--- src/rtl/mem_port_arbiter.sv ---
// mem_port_arbiter
// Shares one single-port on-chip memory port between N requesters using
// round-robin arbitration, with optional locked bursts and tagged read return.
//
// Ports:
//   i_clock, i_reset       clock; synchronous active-low reset
//   i_rd/i_wr/i_lock [N]   per-requester read, write and burst-lock requests
//   i_address [N*AW]       requester i address at [i*AW +: AW]
//   i_writedata [N*DW]     requester i write data at [i*DW +: DW]
//   o_gnt [N]              one-hot grant, combinational, same cycle as access
//   o_rvalid [N]           one-hot read-return strobe, RD_LAT cycles after read
//   o_readdata [DW]        memory read data broadcast, qualified by o_rvalid
//   o_owner, o_locked      current lock owner (0 when unlocked) and lock flag
//   o_mem_*                shared memory port drive
//   i_mem_readdata [DW]    memory read data
module mem_port_arbiter #(
  parameter int N      = 4,
  parameter int AW     = 11,
  parameter int DW     = 256,
  parameter int RD_LAT = 1
) (
  input  logic                         i_clock,
  input  logic                         i_reset,
  input  logic [N-1:0]                 i_rd,
  input  logic [N-1:0]                 i_wr,
  input  logic [N-1:0]                 i_lock,
  input  logic [N*AW-1:0]              i_address,
  input  logic [N*DW-1:0]              i_writedata,
  output logic [N-1:0]                 o_gnt,
  output logic [N-1:0]                 o_rvalid,
  output logic [DW-1:0]                o_readdata,
  output logic [$clog2(N)-1:0]         o_owner,
  output logic                         o_locked,
  output logic [AW-1:0]                o_mem_address,
  output logic                         o_mem_chipselect,
  output logic                         o_mem_clken,
  output logic                         o_mem_write,
  output logic [DW-1:0]                o_mem_writedata,
  output logic [DW/8-1:0]              o_mem_byteenable,
  input  logic [DW-1:0]                i_mem_readdata
);

  localparam int IW = $clog2(N);

  typedef enum logic [0:0] {
    ST_FREE   = 1'b0,
    ST_LOCKED = 1'b1
  } state_t;

  state_t          r_state;
  state_t          w_state_nxt;
  logic [IW-1:0]   r_last_ptr;
  logic [IW-1:0]   r_owner;
  logic [RD_LAT-1:0] r_pipe_vld;
  logic [IW-1:0]   r_pipe_idx [RD_LAT];

  logic [N-1:0]    w_req;
  logic            w_rr_found;
  logic [IW-1:0]   w_rr_idx;
  logic [IW-1:0]   w_cand;
  logic            w_gnt_vld;
  logic [IW-1:0]   w_gnt_idx;
  logic            w_sel_rd;

  assign w_req = i_rd | i_wr;

  // Round-robin search starting just after the last granted requester.
  always_comb begin
    w_rr_found = 1'b0;
    w_rr_idx   = '0;
    w_cand     = '0;
    for (int k = 1; k <= N; k++) begin
      w_cand = IW'((int'(r_last_ptr) + k) % N);
      if (!w_rr_found && w_req[w_cand]) begin
        w_rr_found = 1'b1;
        w_rr_idx   = w_cand;
      end else begin
        w_rr_found = w_rr_found;
      end
    end
  end

  // Grant selection and next-state logic.
  always_comb begin
    w_gnt_vld   = 1'b0;
    w_gnt_idx   = '0;
    w_state_nxt = r_state;
    case (r_state)
      ST_FREE: begin
        if (w_rr_found) begin
          w_gnt_vld = 1'b1;
          w_gnt_idx = w_rr_idx;
          if (i_lock[w_rr_idx]) begin
            w_state_nxt = ST_LOCKED;
          end else begin
            w_state_nxt = ST_FREE;
          end
        end else begin
          w_state_nxt = ST_FREE;
        end
      end
      ST_LOCKED: begin
        // Owner keeps the port even while idle; everyone else stalls.
        w_gnt_idx = r_owner;
        w_gnt_vld = w_req[r_owner];
        if (!i_lock[r_owner]) begin
          w_state_nxt = ST_FREE;
        end else begin
          w_state_nxt = ST_LOCKED;
        end
      end
      default: begin
        w_state_nxt = ST_FREE;
      end
    endcase
  end

  // Shared memory port drive from the granted requester.
  always_comb begin
    o_gnt = '0;
    if (w_gnt_vld) begin
      o_gnt[w_gnt_idx] = 1'b1;
      o_mem_address    = i_address[w_gnt_idx*AW +: AW];
      o_mem_writedata  = i_writedata[w_gnt_idx*DW +: DW];
      o_mem_write      = i_wr[w_gnt_idx];
      w_sel_rd         = i_rd[w_gnt_idx] & ~i_wr[w_gnt_idx];
    end else begin
      o_mem_address    = '0;
      o_mem_writedata  = '0;
      o_mem_write      = 1'b0;
      w_sel_rd         = 1'b0;
    end
  end

  assign o_mem_chipselect = w_gnt_vld;
  assign o_mem_clken      = 1'b1;
  assign o_mem_byteenable = {(DW/8){1'b1}};

  // Arbitration state, round-robin pointer and lock owner.
  always_ff @(posedge i_clock) begin
    if (!i_reset) begin
      r_state    <= ST_FREE;
      r_last_ptr <= IW'(N - 1);
      r_owner    <= '0;
    end else begin
      r_state <= w_state_nxt;
      if (r_state == ST_FREE && w_gnt_vld) begin
        r_last_ptr <= w_gnt_idx;
      end
      // Owner is captured on lock entry and cleared when the lock ends.
      if (w_state_nxt == ST_LOCKED) begin
        if (r_state == ST_FREE) begin
          r_owner <= w_gnt_idx;
        end
      end else begin
        r_owner <= '0;
      end
    end
  end

  // Read-return tag pipeline, one stage per cycle of memory latency.
  always_ff @(posedge i_clock) begin
    if (!i_reset) begin
      r_pipe_vld <= '0;
      for (int k = 0; k < RD_LAT; k++) begin
        r_pipe_idx[k] <= '0;
      end
    end else begin
      r_pipe_vld[0] <= w_sel_rd;
      r_pipe_idx[0] <= w_gnt_idx;
      for (int k = 1; k < RD_LAT; k++) begin
        r_pipe_vld[k] <= r_pipe_vld[k-1];
        r_pipe_idx[k] <= r_pipe_idx[k-1];
      end
    end
  end

  // Decode the last pipeline stage into the one-hot return strobe.
  always_comb begin
    o_rvalid = '0;
    if (r_pipe_vld[RD_LAT-1]) begin
      o_rvalid[r_pipe_idx[RD_LAT-1]] = 1'b1;
    end else begin
      o_rvalid = '0;
    end
  end

  assign o_readdata = i_mem_readdata;
  assign o_owner    = r_owner;
  assign o_locked   = (r_state == ST_LOCKED);

endmodule

--- config.mk ---
export PLATFORM = asap7
export DESIGN_NAME = mem_port_arbiter
export DESIGN_NICKNAME = d
export VERILOG_FILES = /design/src/rtl/mem_port_arbiter.sv
export SDC_FILE = /design/constraint.sdc
export NUM_CORES = 1
export LEC_CHECK = 0
export BUFFER_PORTS_ARGS = -buffer_cell BUFx2_ASAP7_75t_R
export CAP_MARGIN = 20
export CORE_AREA = 1 1 63.3 63.5
export CORNER = TC
export CTS_CLUSTER_SIZE = 40
export DETAILED_ROUTE_END_ITERATION = 8
export DIE_AREA = 0 0 64.3 64.5
export GPL_TIMING_DRIVEN = 0
export REMOVE_ABC_BUFFERS = 1
export SYNTH_ARGS = -nofsm -noshare
export SYNTH_HDL_FRONTEND = slang
export SYNTH_SLANG_ARGS = --single-unit
export TNS_END_PERCENT = 5
--- constraint.sdc ---
# times in ps, capacitances in fF
create_clock -name i_clock -period 340 [get_ports i_clock]
set_clock_uncertainty 15 [all_clocks]
set_input_delay 17 -clock i_clock [delete_from_list [all_inputs] [get_ports i_clock]]
set_output_delay 17 -clock i_clock [all_outputs]
set_load 1 [all_outputs]
==> results of run 1 <==
==> critical path: stages, from the launching register on <==
cell and delay, ps:
DFFHQNx2 63, BUFx6f 24, OAI21x1 9, OA21x2 26, AO221x2 37, BUFx16f 23
BUFx16f 18, BUFx16f 20, OAI21x1 15, BUFx6f 25, BUFx6f 21, BUFx12f 21
BUFx12f 27, BUFx12f 20, BUFx12f 24, AO21x1 28, AO22x2 29, BUFx2 20
==> cells in the final DEF (no fill, tap or decap), types with 2 or more instances in the layout <==
cell	n
DFFHQNx2	4
AND2x6	2
BUFx2	1158
OR4x1	3
AO21x1	481
TIEHIx1	33
AO21x2	60
INVx1	10
NOR2x1	8
AO32x1	2
BUFx3	164
OA211x2	538
AOI211x1	2
OAI21x1	6
BUFx16f	49
AOI21x1	3
BUFx4	10
OR2x2	2
BUFx12f	71
AND3x1	7
DFFHQNx1	4
OA21x2	6
BUFx6f	132
NAND2x1	6
INVx2	2
OR3x1	6
AND2x2	9
BUFx10	18
BUFx8	24
BUFx4f	40
AO22x2	267
==> stage by stage <==
stage	util, %	TNS [ps]	area [sq um]
6_report	8.96	-50531	348
3_5_place_dp	7.91	-81383	307
4_1_cts	8.55	-51218	332
5_1_grt	8.96	-54923	348
3_3_place_gp	7.20	-2353320	280
2_1_floorplan	-	-1097580	160
==> logic make-up (layout without fill, tap and decap cells) <==
family                 count (synthesis)  count (layout)
AOI/OAI and AO/OA                   1368            1369
other                                  1              33
DFF                                    8               8
buffers and inverters                603            1679
and+or+nand+nor                       45              46
==> sequential cells by signal (all words and copies together), names as in the netlist <==
name,count
r_last_ptr,2
o_locked,1
r_pipe_vld,1
o_owner,2
r_pipe_idx,2
==> per-layer routing <==
layer	share of wire, %	up-vias	GRT usage (%)
M7	0.016	-	0
M6	8.4	20	9.55
M5	13	282	8.51
M4	33	1425	20.4
M3	26	3744	12.8
M2	20	15800	12.7
M1	-	9866	-
==> worst min-delay path by stage <==
stage,from,end,slack (ps),cells past startpoint
after global routing,i_reset,r_pipe_idx[0][0]$_SDFF_PN0_,7,2
after detailed placement,i_mem_readdata[54],o_readdata[54],23,0
after CTS,i_reset,r_pipe_idx[0][0]$_SDFF_PN0_,3,2
after global placement,i_mem_readdata[54],o_readdata[54],23,0
final,i_reset,r_pipe_idx[0][0]$_SDFF_PN0_,5,2
after floorplan,i_reset,r_pipe_idx[0][1]$_SDFF_PN0_,9,1
==> what timing repair did <==
item,4_1_cts,5_1_grt
setup endpoints to repair,274,275
gates resized for setup,481,152
cloned,34,32
setup buffers,56,69
pin swaps,152,146
==> final cells by class <==
cell class / count / area [sq um]
sequential: 8 / 2.39
tap: 695 / 20.3
multi-input combinational: 1415 / 157
tie: 33 / 1.44
inverter: 13 / 0.627
clock buffer: 3 / 0.962
fill: 14400 / 3540
timing repair buffer: 1663 / 165
==> summary.md, run 1 <==
| Metric | Value |
|---|---|
| CP Data Required Time | approximately 300 ps |
| Die height | ~65 um |
| CORE AREA | between 3000 and 4000 sq um |
| Failing checks | setup timing |
| Yosys warns | 1 |
| Layout Nets | 4475 |
| Hold Buf Count CTS | 0 |
| Maxcap violations | 0 |
| Reg2Reg Capture Point | r_pipe_vld$_SDFF_PN0_ |
| GP Congestion | 0.806 |
| CP endpoint | o_mem_writedata[149] |
| Adder-cell share of the synthesized area | 0% |
| Most frequent cell after synthesis | AO21x1 |
| Setup WS pre-CTS | -417 ps |
| Post-synthesis simple-gate area fraction | ~2.0% |
| Remaining DRCs | 0 |
| Worst-Skew Late Latency | around 35 ps |
| Crit path DAT | 518 ps |
| Worst setup path startpoint | r_last_ptr[0]$_SDFFE_PN1P_ |
| DRT Wirelength | 42500 um |
| Worst Reg-to-Reg Cells | 17 |
| All-layer global routing usage | 11.5% |
| Fmax | 1820 MHz |
| Synth Cell Area | 204 sq um |
| Ys async rst share | 0% |
| IO buf count | 1361 |
| CTS tree | built |
| Clock root cell | BUFx16f |
| Grt ovf | 0 |
| Compound-Gate Fraction of Synth Area | 74.5% |
| Setup violators final | 274 |
| Clock slew seen by the registers of the worst setup and hold paths | 7 ps |
| Row count | 231 |
| Main combinational cell family by area after synthesis | compound AO/OA/AOI/OAI gates |
| Hold WS | roughly 4.7 ps |
| CTS H-tree depth | 1 |
| Seq/Total Area, Yosys | roughly 1.1% |
| Largest net degree at the start of global routing | 45 |
| DR vias | 31100 |
| CP Max Fanout | 18 |
| Starting Density | 5.24% |
| Crit path kind | reg2out |
| Main synth FF type | DFFHQNx1 |
| Synth area leaders | OA211x2 (31%), AO21x1 (23%), AO22x2 (19%) |
| M4 routed WL | 13900 um |
| Synth top area share | 30.8% |
| Area leader, netlist | OA211x2 |
| Yosys reg bits | 8 |
| Final worst path period share | 162% |
| WL per Instance | approximately 11 um |
| Final Max Slew Viols | 0 |
| Die area | ~4100 sq um |
| CTS buffer count | 3 |
| Die X | 64.3 um |
| Area delta synth->final | 70.8% |
| Num ports | 1907 |
| Status | complete, but fails checks |
| Tightest Hold Check Type | in2reg |
| Placed Instances | 3636 |
| DRT iter0 DRCs | 764 |
| Worst R2R Start | r_last_ptr[0]$_SDFFE_PN1P_ |
| Final worst slack | -210 ps |
| Drt via density | 8.13 |
| Post-synth top cells | AO21x1 (540), OA211x2 (538), BUFx2 (530) |
| DPL Wire Length | 38200 um |
| Crit end category | output pin |
| Yosys cell types | 28 |
| Wl on M2 | 8460 um |
| Diodes inserted | 0 |
| Worst-Margin Slew | 100 ps |
| Share of layout cells above drive strength 1 | 81.7% |
| Xor/xnor share of the synthesized area | 0% |
| M3 wire length | 11200 um |
| Syn_area_per_cell | 0.101 sq um |
| R2R setup slack | -138 ps |
| First-pass GRT wire length | around 47000 um |
| Startpoint class of the critical path | flop |
| Slew margin rel. | 68.7% |
| RSZ-0062 raised after global routing | yes |
| Final Hold Viols | 0 |
| Cell Count, Final, Fillers Out | 3830 |
| 1st-pass router iterations | 4 |
| ANT nets after route | 0 |
| Gate Count Post-Synth | between 2000 and 2500 |
| Minimum clock period | between 500 and 600 ps |
| Clk sinks | 8 |
| Vias in the first global route | 25700 |
| Max Buffers Root-to-Sink | 2 |
Power of run 1 is left out: the tool's default activity adds up to more than one toggle a clock period on the data nets, which glitch-free logic cannot reach.
==> run 2: changes to the inputs <==
- ABC_AREA: not set -> 1
- CORE_AREA: 1 1 63.3 63.5 -> 1 1 63.6 63.8
- DIE_AREA: 0 0 64.3 64.5 -> 0 0 64.6 64.8
- HOLD_SLACK_MARGIN: not set -> 8.0
==> run 2 against run 1 <==
  * The run still ends with setup timing unresolved
  * Count of clock-buffer cells in the layout stayed put
  * Setup slack worse by 110 ps
  * First-iteration DRC count is 53% lower
  * Critical path depth is 10 higher
  * Area after synthesis is 28% higher
  * Global-route usage is 0.48 points lower
  * Die area is 0.93% higher
  * Register-to-register slack worse by 11 ps
  * Highest routed layer unchanged
  * Sequential share of layout area is 0.10 points lower
==> summary.md, run 2 <==
| Metric | Value |
|---|---|
| Post-synth top cells | AND2x2 (720), OAI21x1 (554), BUFx2 (392) (was AO21x1 (540), OA211x2 (538), BUFx2 (530)) |
| Die X | 64.6 um (was 64.3 um) |
| Final worst path period share | 194% (was 162%) |
| Setup violators final | 278 (was 274) |
| Tightest Hold Check Type | in2reg (unchanged) |
| Setup TNS | -72156 ps (was -50531 ps) |
| Yosys warns | 1 (unchanged) |
| Final Hold Viols | 0 (unchanged) |
| DRT Wirelength | 40100 um (was 42500 um) |
| DRT iter0 DRCs | 356 (was 764) |
| Yosys cell types | 28 (unchanged) |
| Synth top area share | 24.8% (was 30.8%) |
| Minimum clock period | 661 ps (was 550 ps) |
| 1st-pass router iterations | 4 (unchanged) |
| WL per Instance | 8.58 um (was 11.1 um) |
| ANT nets after route | 0 (unchanged) |
| Register area | 2.36 sq um (was 2.39 sq um) |
| Seq/Total Area, Yosys | 0.896% (was 1.15%) |
| Max Buffers Root-to-Sink | 2 (unchanged) |
| Gate Count Post-Synth | 2772 (was 2025) |
| Diodes inserted | 0 (unchanged) |
| Fill cells | 15000 (was 14400) |
| Main synth FF type | DFFHQNx1 (unchanged) |
| First-pass GRT wire length | 45100 um (was 46500 um) |
| Worst-Skew Late Latency | 38 ps (was 35 ps) |
| Grt ovf | 0 (unchanged) |
| Hold WS | 19.0 ps (was 4.75 ps) |
| CP Data Required Time | 308 ps (about the same) |
| Crit end category | output pin (unchanged) |
| Starting Density | 6.65% (was 5.24%) |
| Most frequent cell after synthesis | AND2x2 (was AO21x1) |
| Failing checks | setup timing (unchanged) |
| Vias in the first global route | 27000 (was 25700) |
| Num ports | 1907 (unchanged) |
| Die height | 64.8 um (was 64.5 um) |
| Area delta synth->final | 54.6% (was 70.8%) |
| Final Max Slew Viols | 0 (unchanged) |
| Die area | 4190 sq um (was 4150 sq um) |
| RSZ-0062 raised after global routing | yes (unchanged) |
| Worst Reg-to-Reg Cells | 19 (was 17) |
| Slew margin rel. | 65.9% (was 68.7%) |
| CTS buffer count | 3 (unchanged) |
| Clock root cell | BUFx16f (unchanged) |
| Fmax | 1510 MHz (was 1820 MHz) |
| IO buf count | 1361 (unchanged) |
| Remaining DRCs | 0 (unchanged) |
| Clock slew seen by the registers of the worst setup and hold paths | 7 ps (about the same) |
| Largest net degree at the start of global routing | 55 (was 45) |
| Multi-input gate area | 204 sq um (was 157 sq um) |
| Area leader, netlist | OAI21x1 (was OA211x2) |
| Status | complete, but fails checks (unchanged) |
| Clk sinks | 8 (unchanged) |
| All-layer global routing usage | 11.0% (was 11.5%) |
| Yosys reg bits | 8 (unchanged) |
| Syn_area_per_cell | 0.0940 sq um (was 0.101 sq um) |
| Ys async rst share | 0% (unchanged) |
| Cell depth of the worst hold path | 4 (was 2) |
| Synth area leaders | OAI21x1 (25%), AND2x2 (24%), AOI21x1 (13%) (was OA211x2 (31%), AO21x1 (23%), AO22x2 (19%)) |
| Synth Cell Area | 260 sq um (was 204 sq um) |
| Worst-Margin Slew | 109 ps (was 100 ps) |
| Row count | 232 (was 231) |
| Share of layout cells above drive strength 1 | 63.0% (was 81.7%) |
| Crit path kind | reg2out (unchanged) |
| Crit path DAT | 629 ps (was 518 ps) |
| Startpoint class of the critical path | flop (unchanged) |
| DR vias | 29900 (was 31100) |
| CTS H-tree depth | 1 (unchanged) |
| CORE AREA | 3920 sq um (was 3880 sq um) |
| GP Congestion | 0.788 (was 0.806) |
| DPL Wire Length | 37400 um (was 38200 um) |
| Final worst slack | -321 ps (was -210 ps) |
| CP Max Fanout | 14 (was 18) |
| Commonest non-fill, non-tap cell in the layout | BUFx2 (unchanged) |
| Maxcap violations | 0 (unchanged) |
| Drt via density | 6.39 (was 8.13) |
| Layout Nets | 5323 (was 4475) |
| CTS tree | built (unchanged) |
| Most frequent cells in the layout | BUFx2 (1203), AND2x2 (691), OAI21x1 (554) (was BUFx2 (1158), OA211x2 (538), AO21x1 (481)) |
[run 2: changes by cell type after synthesis, moves of 274 or more]
cell and delta:
AND2x2 +709, AO21x1 -537, AOI21x1 +280, INVx1 +274, OA211x2 -538, OAI21x1 +548
[run 2: metrics by stage]
stage | instances | area (sq um) | setup WS [ps] | utilization, %
finish | 4681 | 403 | -321 | 10.3
global route | 4681 | 403 | -344 | 10.3
CTS | 4588 | 388 | -324 | 9.90
detailed placement | 4511 | 367 | -560 | 9.37
global placement | 4363 | 338 | -6553 | 8.64
floorplan | 2304 | 219 | -3941 | -
[run 2: worst paths after layout]
kind,startpoint,endpoint,slack (ps)
worst max-delay path,r_last_ptr[0]$_SDFFE_PN1P_,o_mem_writedata[207],-321
worst min register to register,r_last_ptr[1]$_SDFFE_PN1P_,r_last_ptr[1]$_SDFFE_PN1P_,72
worst max register to register,r_last_ptr[0]$_SDFFE_PN1P_,r_pipe_vld$_SDFF_PN0_,-150
worst min-delay path,i_wr[2],r_pipe_vld$_SDFF_PN0_,19
[run 2: area by class of cell]
type	instances	share of cell area (%)
clock buffers	3	0.239
flip-flops and latches	8	0.586
well taps	698	5.05
tie cells	33	0.358
repair buffers	1675	39.7
multi-input cells	1972	50.7
repair inverters	1	0.0362
inverters	291	3.34
[run 2: repair_timing]
item,in CTS,in global routing
gates resized for setup,280,137
hold endpoints to repair,6,0
setup buffers,57,83
gates cloned,13,10
endpoints found under the setup margin,281,278
pin swaps,77,125
hold buffers,4,0
[run 2: critical path: stages, from the launching register on]
cell	delay, ps
DFFHQNx2	70
INVx3	21
BUFx6f	20
OAI21x1	12
AOI21x1	22
NOR2x2	24
INVx2	14
OAI21x1	11
OAI21x1	18
OAI21x1	25
BUFx6f	29
BUFx12f	18
BUFx12f	17
BUFx12f	18
BUFx12f	17
BUFx12f	17
BUFx12f	17
BUFx12f	17
BUFx12f	16
BUFx12f	16
BUFx12f	16
BUFx12f	17
BUFx12f	16
BUFx6f	22
AND2x2	24
OAI21x1	21
AOI21x1	13
BUFx2	21
[run 2: routing by layer]
metal / routed length, um / vias up / GRT usage [%]
M1: - / 10800 / -
M2: 8100 / 14600 / 12.3
M3: 9900 / 2819 / 11.7
M5: 4970 / 324 / 7.63
M4: 13300 / 1348 / 19.9
M6: 3850 / 40 / 10.1
M7: 11 / - / 0.00788
[run 2: logic make-up (layout without fill, tap and decap cells)]
kind of cell,count (synthesis),in the layout,share of synthesized area [%]
flip-flops,8,8,0.896
other,1,33,0.0168
XOR/XNOR,1,1,0.0616
buffers and inverters,791,1970,21.4
AND/OR/NAND/NOR,1125,1125,39.8
AO/OA/AOI/OAI,846,846,37.8
Power of run 2 is left out for the same reason.
==> run 3: changes to the inputs <==
- CORE_AREA: 1 1 63.6 63.8 -> 1 1 63.7 63.9
- DIE_AREA: 0 0 64.6 64.8 -> 0 0 64.7 64.9
==> run 3 against run 2 <==
  * The flow still finishes with violations (setup timing)
  * Sequential share of layout area is essentially flat
  * Wire length fell by 0.46%
  * Cell count down 0.79%
  * Fmax down 2.2%
  * Highest routed layer unchanged
  * Setup slack worse by 15 ps
  * Core utilization hardly changed
  * Hold slack got worse by 0.97 ps
  * Via count rose by 0.13%
  * Critical path type unchanged
==> summary.md, run 3 (synthesized netlist as in run 2, its figures left out) <==
| Metric | Value |
|---|---|
| Crit path kind | reg2out (unchanged) |
| Starting Density | 6.64% (was 6.65%) |
| Fmax | 1480 MHz (was 1510 MHz) |
| Max Buffers Root-to-Sink | 2 (unchanged) |
| Crit path DAT | 644 ps (was 629 ps) |
| Setup violators final | 279 (was 278) |
| Final worst path period share | 199% (was 194%) |
| Row count | 232 (unchanged) |
| Slew margin rel. | 21.3% (was 65.9%) |
| ANT nets after route | 0 (unchanged) |
| GP Congestion | 0.793 (was 0.788) |
| Share of layout cells above drive strength 1 | 62.9% (was 63.0%) |
| Cell Count, Final, Fillers Out | 4644 (was 4681) |
| Largest net degree at the start of global routing | 68 (was 55) |
| Clk sinks | 8 (unchanged) |
| M4 routed WL | 12900 um (was 13300 um) |
| Crit end category | output pin (unchanged) |
| Minimum clock period | 676 ps (was 661 ps) |
| Vias in the first global route | 27000 (about the same) |
| IO buf count | 1361 (unchanged) |
| Status | complete, but fails checks (unchanged) |
| Wl on M2 | 8550 um (was 8100 um) |
| Post-place instance area | 368 sq um (was 367 sq um) |
| Clock root cell | BUFx16f (unchanged) |
| Worst-Margin Slew | 252 ps (was 109 ps) |
| Final Max Slew Viols | 0 (unchanged) |
| Tightest Hold Check Type | in2reg (unchanged) |
| M3 wire length | 9440 um (was 9900 um) |
| Drt via density | 6.45 (was 6.39) |
| All-layer global routing usage | 10.9% (was 11.0%) |
| Num ports | 1907 (unchanged) |
| R2R setup slack | -127 ps (was -150 ps) |
| Commonest non-fill, non-tap cell in the layout | BUFx2 (unchanged) |
| RSZ-0062 raised after global routing | yes (unchanged) |
| WL per Instance | 8.61 um (was 8.58 um) |
| Crit-path slowest cell | DFFHQNx2 (unchanged) |
| DPL Wire Length | 37500 um (was 37400 um) |
| CP Max Fanout | 8 (was 14) |
| Final instance area | 403 sq um (about the same) |
| CORE AREA | 3920 sq um (about the same) |
| Final Hold Viols | 0 (unchanged) |
| Final worst slack | -336 ps (was -321 ps) |
| CTS H-tree depth | 1 (unchanged) |
| Die area | 4200 sq um (was 4190 sq um) |
| Clock slew seen by the registers of the worst setup and hold paths | 8 ps (was 7 ps) |
| CTS tree | built (unchanged) |
| Diodes inserted | 0 (unchanged) |
| CP Data Required Time | 308 ps (about the same) |
| Remaining DRCs | 0 (unchanged) |
| Layout Nets | 5286 (was 5323) |
| Grt ovf | 0 (unchanged) |
| DRT Wirelength | 40000 um (was 40100 um) |
| Die X | 64.7 um (was 64.6 um) |
| Worst-Skew Late Latency | 37 ps (was 38 ps) |
| Most frequent CP cell | BUFx12f (unchanged) |
| First-pass GRT wire length | 44800 um (was 45100 um) |
| 1st-pass router iterations | 4 (unchanged) |
| Die height | 64.9 um (was 64.8 um) |
| DRT iter0 DRCs | 318 (was 356) |
| Most frequent cells in the layout | BUFx2 (1152), AND2x2 (674), OAI21x1 (554) (was BUFx2 (1203), AND2x2 (691), OAI21x1 (554)) |
| CTS buffer count | 3 (unchanged) |
| Area delta synth->final | 54.7% (was 54.6%) |
| Maxcap violations | 0 (unchanged) |
| Crit-path max cell delay | 67 ps (was 70 ps) |
| Failing checks | setup timing (unchanged) |
| Fill cells | 14900 (was 15000) |
| Startpoint class of the critical path | flop (unchanged) |
| DR vias | 30000 (was 29900) |
| Placed Instances | 4509 (was 4511) |
==> run 3: cell types whose count changed in the layout (fill, tap and decap cells not counted), sizes merged <==
cell	change
BUF	-37
==> run 3: repair_timing <==
item                                   4_1_cts  5_1_grt
endpoints found under the hold margin        6        0
gates cloned                                 8        4
gates resized for setup                    415      110
setup endpoints to repair                  281      279
pin swaps                                  162       82
hold buffers                                 3        0
setup buffers                               74       44
==> run 3: layer usage <==
| metal | up-vias | track usage [%] | share of wire, % |
|---|---|---|---|
| M1 | 10700 | - | - |
| M2 | 14600 | 12.8 | 21 |
| M3 | 2829 | 11.2 | 24 |
| M4 | 1419 | 19.3 | 32 |
| M5 | 346 | 7.93 | 13 |
| M6 | 34 | 10.0 | 9.6 |
| M7 | - | 0.0118 | 0.035 |
==> run 3: metrics by stage <==
stage	hold WS (ps)	setup TNS (ps)	worst slack (ps)	utilization (%)
6_report	18.0	-72723	-336	10.3
5_1_grt	20.3	-79737	-353	10.3
4_1_cts	11.3	-76179	-331	10.0
3_5_place_dp	22.6	-114614	-579	9.37
3_3_place_gp	22.6	-1750580	-6644	8.63
2_1_floorplan	9.13	-1065900	-3941	-
==> run 3: worst paths after layout <==
check / endpoint / cells past startpoint / startpoint
worst max-delay path: o_mem_writedata[198] / 28 / r_last_ptr[0]$_SDFFE_PN1P_
worst min-delay path: r_pipe_vld$_SDFF_PN0_ / 4 / i_wr[0]
worst max register to register: r_pipe_vld$_SDFF_PN0_ / 17 / r_last_ptr[0]$_SDFFE_PN1P_
worst min register to register: r_last_ptr[1]$_SDFFE_PN1P_ / 2 / r_last_ptr[1]$_SDFFE_PN1P_
==> run 3: worst max-delay path: cells and delay by family (launching register included) <==
kind | cells | cell delay (ps)
and+or+nand+nor | 3 | 42
xor gates and xnor gates | 1 | 43
buffers and inverters | 19 | 345
AOI/OAI and AO/OA | 5 | 89
DFF | 1 | 67
==> run 3: layout make-up <==
class                   instances  area, sq um  area share, %
multi-input cells            1972          206           51.1
repair inverters                1        0.190         0.0470
tie cells                      33         1.44          0.358
inverters                     291         13.4           3.32
well taps                     698         20.4           5.05
repair buffers               1638          158           39.3
flip-flops and latches          8         2.36          0.586
clock buffers                   3        0.962          0.239
Power of run 3 is left out for the same reason.
